**config.mk**
```make
export PLATFORM = asap7
export DESIGN_NAME = mips_id_stage
export DESIGN_NICKNAME = d
export VERILOG_FILES = /design/src/rtl/mips_id_stage.sv
export SDC_FILE = /design/constraint.sdc
export NUM_CORES = 2
export LEC_CHECK = 0
export CORE_AREA = 1 1 47.3 36
export CORNER = TC
export CTS_CLUSTER_DIAMETER = 20
export DETAILED_ROUTE_END_ITERATION = 12
export DIE_AREA = 0 0 48.3 37
export DONT_BUFFER_PORTS = 1
export HOLD_SLACK_MARGIN = 15.0
export MAX_ROUTING_LAYER = M5
export PLACE_DENSITY = 0.79
export SLEW_MARGIN = 40
export SYNTH_ARGS = -nofsm -noshare
export SYNTH_HDL_FRONTEND = slang
export SYNTH_SLANG_ARGS = --single-unit
```
**constraint.sdc**
```tcl
# times in ps, capacitances in fF
create_clock -name clk -period 300 [get_ports clk]
set_clock_uncertainty 10 [all_clocks]
set_input_delay 15 -clock clk [delete_from_list [all_inputs] [get_ports clk]]
set_output_delay 15 -clock clk [all_outputs]
set_load 1 [all_outputs]
```
**src/rtl/mips_id_stage.sv**
```systemverilog
// ============================================================================
// Module   : mips_id_stage
// Function : MIPS ID stage: 32x32 register file, control decode, sign
//            extension and the ID/EX pipeline latch.
//            Optional macro WB_ADDR_PORT_EN adds the mem_wb_writereg port.
// Revision : 1.0  initial release
// ============================================================================
`default_nettype none

module mips_id_stage (
    input  logic        clk,
    input  logic        rst,
    input  logic [31:0] instr,
    input  logic [31:0] if_id_npc,
    input  logic [31:0] mem_wb_writedata,
    input  logic        regWrite,
`ifdef WB_ADDR_PORT_EN
    input  logic [4:0]  mem_wb_writereg,
`endif
    output logic [1:0]  id_ex_wb,
    output logic [2:0]  id_ex_m,
    output logic [3:0]  id_ex_ex,
    output logic [31:0] id_ex_npc,
    output logic [31:0] id_ex_reg1,
    output logic [31:0] id_ex_reg2,
    output logic [31:0] id_ex_sign_ext,
    output logic [4:0]  id_ex_instr20_16,
    output logic [4:0]  id_ex_instr15_11
);

    localparam logic [5:0] OP_RTYPE = 6'h00;
    localparam logic [5:0] OP_LW    = 6'h23;
    localparam logic [5:0] OP_SW    = 6'h2B;
    localparam logic [5:0] OP_BEQ   = 6'h04;
    localparam logic [5:0] OP_ADDI  = 6'h08;

    logic [31:0] regs_q [32];

    logic [1:0]  wb_q,  wb_d;
    logic [2:0]  m_q,   m_d;
    logic [3:0]  ex_q,  ex_d;
    logic [31:0] npc_q, reg1_q, reg2_q, sext_q;
    logic [31:0] reg1_d, reg2_d, sext_d;
    logic [4:0]  rt_q,  rd_q;

    logic [5:0]  w_opcode;
    logic [4:0]  w_rs, w_rt, w_rd, w_waddr;
    logic        w_we;

    assign w_opcode = instr[31:26];
    assign w_rs     = instr[25:21];
    assign w_rt     = instr[20:16];
    assign w_rd     = instr[15:11];

`ifdef WB_ADDR_PORT_EN
    assign w_waddr = mem_wb_writereg;
`else
    assign w_waddr = (w_opcode == OP_RTYPE) ? w_rd : w_rt;
`endif

    // Register 0 is hardwired, so a write to it is simply dropped.
    assign w_we = regWrite && (w_waddr != 5'd0);

    always_comb begin
        wb_d = 2'b00;
        m_d  = 3'b000;
        ex_d = 4'b0000;
        case (w_opcode)
            OP_RTYPE: begin wb_d = 2'b10; m_d = 3'b000; ex_d = 4'b1100; end
            OP_LW:    begin wb_d = 2'b11; m_d = 3'b010; ex_d = 4'b0001; end
            OP_SW:    begin wb_d = 2'b00; m_d = 3'b001; ex_d = 4'b0001; end
            OP_BEQ:   begin wb_d = 2'b00; m_d = 3'b100; ex_d = 4'b0010; end
            OP_ADDI:  begin wb_d = 2'b10; m_d = 3'b000; ex_d = 4'b0001; end
            default:  begin wb_d = 2'b00; m_d = 3'b000; ex_d = 4'b0000; end
        endcase
    end

    // Reads bypass the write port so a same-cycle write is seen immediately.
    always_comb begin
        reg1_d = regs_q[w_rs];
        reg2_d = regs_q[w_rt];
        if (w_we && (w_waddr == w_rs)) reg1_d = mem_wb_writedata;
        if (w_we && (w_waddr == w_rt)) reg2_d = mem_wb_writedata;
        if (w_rs == 5'd0) reg1_d = 32'd0;
        if (w_rt == 5'd0) reg2_d = 32'd0;
    end

    assign sext_d = {{16{instr[15]}}, instr[15:0]};

    always_ff @(posedge clk) begin
        if (!rst) begin
            for (int i = 0; i < 32; i++) begin
                regs_q[i] <= 32'd0;
            end
            wb_q   <= '0;
            m_q    <= '0;
            ex_q   <= '0;
            npc_q  <= '0;
            reg1_q <= '0;
            reg2_q <= '0;
            sext_q <= '0;
            rt_q   <= '0;
            rd_q   <= '0;
        end else begin
            if (w_we) begin
                regs_q[w_waddr] <= mem_wb_writedata;
            end
            wb_q   <= wb_d;
            m_q    <= m_d;
            ex_q   <= ex_d;
            npc_q  <= if_id_npc;
            reg1_q <= reg1_d;
            reg2_q <= reg2_d;
            sext_q <= sext_d;
            rt_q   <= w_rt;
            rd_q   <= w_rd;
        end
    end

    assign id_ex_wb         = wb_q;
    assign id_ex_m          = m_q;
    assign id_ex_ex         = ex_q;
    assign id_ex_npc        = npc_q;
    assign id_ex_reg1       = reg1_q;
    assign id_ex_reg2       = reg2_q;
    assign id_ex_sign_ext   = sext_q;
    assign id_ex_instr20_16 = rt_q;
    assign id_ex_instr15_11 = rd_q;

endmodule

`default_nettype wire

```
==> results.json <==
{
  "status": "finished with violations",
  "violations": "setup timing",
  "max_cap_viol_count": 0,
  "worst_r2r_path_depth": 6,
  "area_delta_synth_final_pct": 14.09,
  "timing.rr.end": "id_ex_reg1[23]",
  "totalPowerFinal_mw": 10.18,
  "setup_tns_ps": -9696,
  "finalHoldViolCount": 0,
  "synth_cells": 7830,
  "rsz0062_at_grt": "yes",
  "max-slew-margin-rel_pct": 20.64,
  "async_flop_share_pct": 0,
  "path_cells": "BUFx24 > BUFx6f > BUFx16f > OA211x2 > OR3x1 > AO32x1 > OA21x2 > BUFx2 > AO31x2",
  "n_fill_cell": 7673,
  "worst-setup-path-type": "in2reg",
  "fin_ws_ps": -57.25,
  "grt_use_m3_pct": 46.17,
  "crit_required_ps": 379,
  "insertedDiodeCount": 0,
  "slew_violations": 0,
  "cts_root_buffer": "BUFx16f",
  "syn-num-nets": 7929,
  "clk_pin_slew_ps": 20,
  "rows": 129,
  "ios": 246,
  "period_needed_ps": 357.3,
  "postLayoutCoreUtil_pct": 65.79,
  "grt_max_degree": 144,
  "synth.avg_cell_area_sq_um": 0.1186,
  "grt-busiest-layer": "M2",
  "yosysUniqueCellTypes": 40,
  "drt-total-wl_um": 38070,
  "vias": 89140,
  "clock_path_buffers": 3,
  "grt_util_all_layers_pct": 30.75,
  "leakage_nw": 1103,
  "placed_area_sq_um": 952.5,
  "finalNetCount": 8515,
  "crit_fanout": 88,
  "clock-sinks": 1117,
  "syn_area_sq_um": 928.3,
  "post_drt_wl_per_cell_um": 4.334,
  "critPathArrivalTime_ps": 437,
  "stdcell_area_sq_um": 1059,
  "port_buffers": 0,
  "finalCritPeriodShare_pct": 119.1,
  "grt_pass1_wl_um": 50070,
  "cp_slowest_cell": "BUFx24",
  "cts_max_level": 2,
  "yosysWarningCount": 1,
  "ys_ff_latch": 1117,
  "yosys_most_used_dff": "DFFHQNx1",
  "critPathCaptureType": "register",
  "layout-drive-gt1-share_pct": 35.41,
  "drcViolationCount": 0,
  "seq_area_frac_synth_pct": 35.09,
  "peakVddDrop_mv": 8.169,
  "fmax_ghz": 2.799,
  "r2r_start": "regs_q[15][23]",
  "gp_congestion": 0.7855,
  "grtUsagem4_pct": 13.19,
  "clock_latency_ps": 106,
  "first_pass_iters": 6,
  "setup_viol": 745,
  "startpoint_type": "primary input",
  "grt_pass1_vias": 71210,
  "overflow": 0,
  "path_delay_family": "buffers and inverters",
  "crit_start": "instr[21]",
  "numCtsBuffers": 57,
  "die_h_um": 37,
  "cpPeakStageDelay_ps": 76,
  "dp_hpwl_um": 22300,
  "gr-usage-m2_pct": 51.87,
  "crit_buf_inv": 4,
  "route.antenna.remaining_nets": 0,
  "min-delay-path-class": "in2reg",
  "start_util_pct": 57.66,
  "cts_tree": "done",
  "core_sq_um": 1610,
  "die_area_sq_um": 1787,
  "vias_per_cell": 10.15,
  "cp_num_cells": 9,
  "r2r_setup_slack_ps": 11,
  "cp-endpoint": "id_ex_reg1[2]",
  "chipWidth_um": 48.30,
  "p_per_area_nw_per_um2": 9614,
  "drt_iter0_drc": 3325,
  "worst_slew_pin_slew_ps": 254.0
}
==> stage by stage <==
step | hold WS [ps] | setup WS, ps | cells
2_1_floorplan | 11.05 | -29.45 | 7830
3_3_place_gp | 11.15 | -267.0 | 7866
3_5_place_dp | 11.22 | -259.4 | 7884
4_1_cts | 15.03 | 0.2106 | 8689
5_1_grt | 16.71 | -18.70 | 8784
6_report | 17.75 | -57.25 | 8784
==> cells by family (layout without fill, tap and decap cells) <==
kind of cell,after synthesis,count (layout),share of synthesized area [%]
AOI/OAI and AO/OA,2545,2545,29.91
xor gates and xnor gates,5,5,0.08638
buffers and inverters,1545,2176,10.04
DFF,1117,1117,35.09
and+or+nand+nor,2618,2618,24.88
==> worst min path at each step <==
stage / startpoint / to / slack [ps] / depth (start not counted)
after floorplan: if_id_npc[0] / id_ex_npc[0] / 11 / 1
after global placement: if_id_npc[12] / id_ex_npc[12] / 11 / 1
after detailed placement: if_id_npc[20] / id_ex_npc[20] / 11 / 1
after CTS: if_id_npc[5] / id_ex_npc[5] / 15 / 8
after global routing: mem_wb_writedata[24] / regs_q[13][24] / 17 / 6
final: mem_wb_writedata[24] / regs_q[15][24] / 18 / 6
==> synth_stat cells, types with 83 or more instances <==
| cell type | number | share of area [%] |
|---|---|---|
| AND2x2 | 609 | 5.7 |
| OA211x2 | 570 | 7.2 |
| NAND2x1 | 612 | 5.8 |
| OAI21x1 | 496 | 6.2 |
| OR3x1 | 672 | 6.3 |
| AO21x1 | 915 | 8.6 |
| AND3x1 | 499 | 4.7 |
| DFFHQNx1 | 1117 | 35 |
| OA21x2 | 203 | 2.2 |
| AOI21x1 | 93 | 1.2 |
| BUFx2 | 802 | 6.3 |
| NOR2x1 | 83 | 0.78 |
| INVx1 | 711 | 3.4 |
==> power by group <==
part           internal, mW  switching (mW)  leakage, nW
registers              4.49          0.0512          245
logic                 0.788           0.990          808
clock network          2.18            1.69         48.9
total                  7.45            2.73         1100
==> layout by cell type (no fill, tap or decap), types with 66 or more instances in the layout <==
master	synthesis	routed
DFFHQNx1	1117	1117
AO21x1	915	912
INVx1	711	697
BUFx2	802	674
OR3x1	672	672
NAND2x1	612	612
OA211x2	570	570
AND2x2	609	549
AND3x1	499	497
OAI21x1	496	496
BUFx3	18	326
BUFx6f	10	257
OA21x2	203	203
AOI21x1	93	93
BUFx24	0	80
NOR2x1	83	79
AOI22x1	66	66
==> per-layer routing <==
layer,up-vias,routed length [um]
M1,28130,-
M2,45710,9628
M3,13170,16710
M4,2129,9878
M5,0,1852
M6,0,0
M7,-,0
==> flip-flops by register name (all words and copies together) (netlist names) <==
| signal | count |
|---|---|
| id_ex_sign_ext | 16 |
| id_ex_npc | 32 |
| id_ex_instr20_16 | 5 |
| id_ex_reg1 | 32 |
| regs_q | 992 |
| id_ex_reg2 | 32 |
| id_ex_m | 3 |
| id_ex_ex | 3 |
| id_ex_wb | 2 |
==> tightest hold or removal path, cell delays in order <==
cell and delay, ps:
BUFx2 15, BUFx2 18, BUFx2 19, BUFx2 26, INVx1 35, OAI21x1 14
==> area by class of cell <==
type	instances	area (sq um)	area share [%]
sequential	1117	325.7	30.75
timing repair buffer	1360	147.0	13.88
multi-input combinational	5168	513.5	48.48
tap	323	9.419	0.8893
inverter	711	31.86	3.008
clock buffer	84	28.81	2.720
clock inverter	20	2.785	0.2629
timing repair inverter	1	0.1166	0.01101
==> what timing repair did <==
| item | CTS | global route |
|---|---|---|
| hold buffers | 667 | 7 |
| pin swaps | 7 | 61 |
| hold endpoints to repair | 1114 | 15 |
| setup buffers | 9 | 50 |
| endpoints found under the setup margin | 1056 | 795 |
| gates cloned | 26 | 31 |
(Power assumes the default switching activity.)
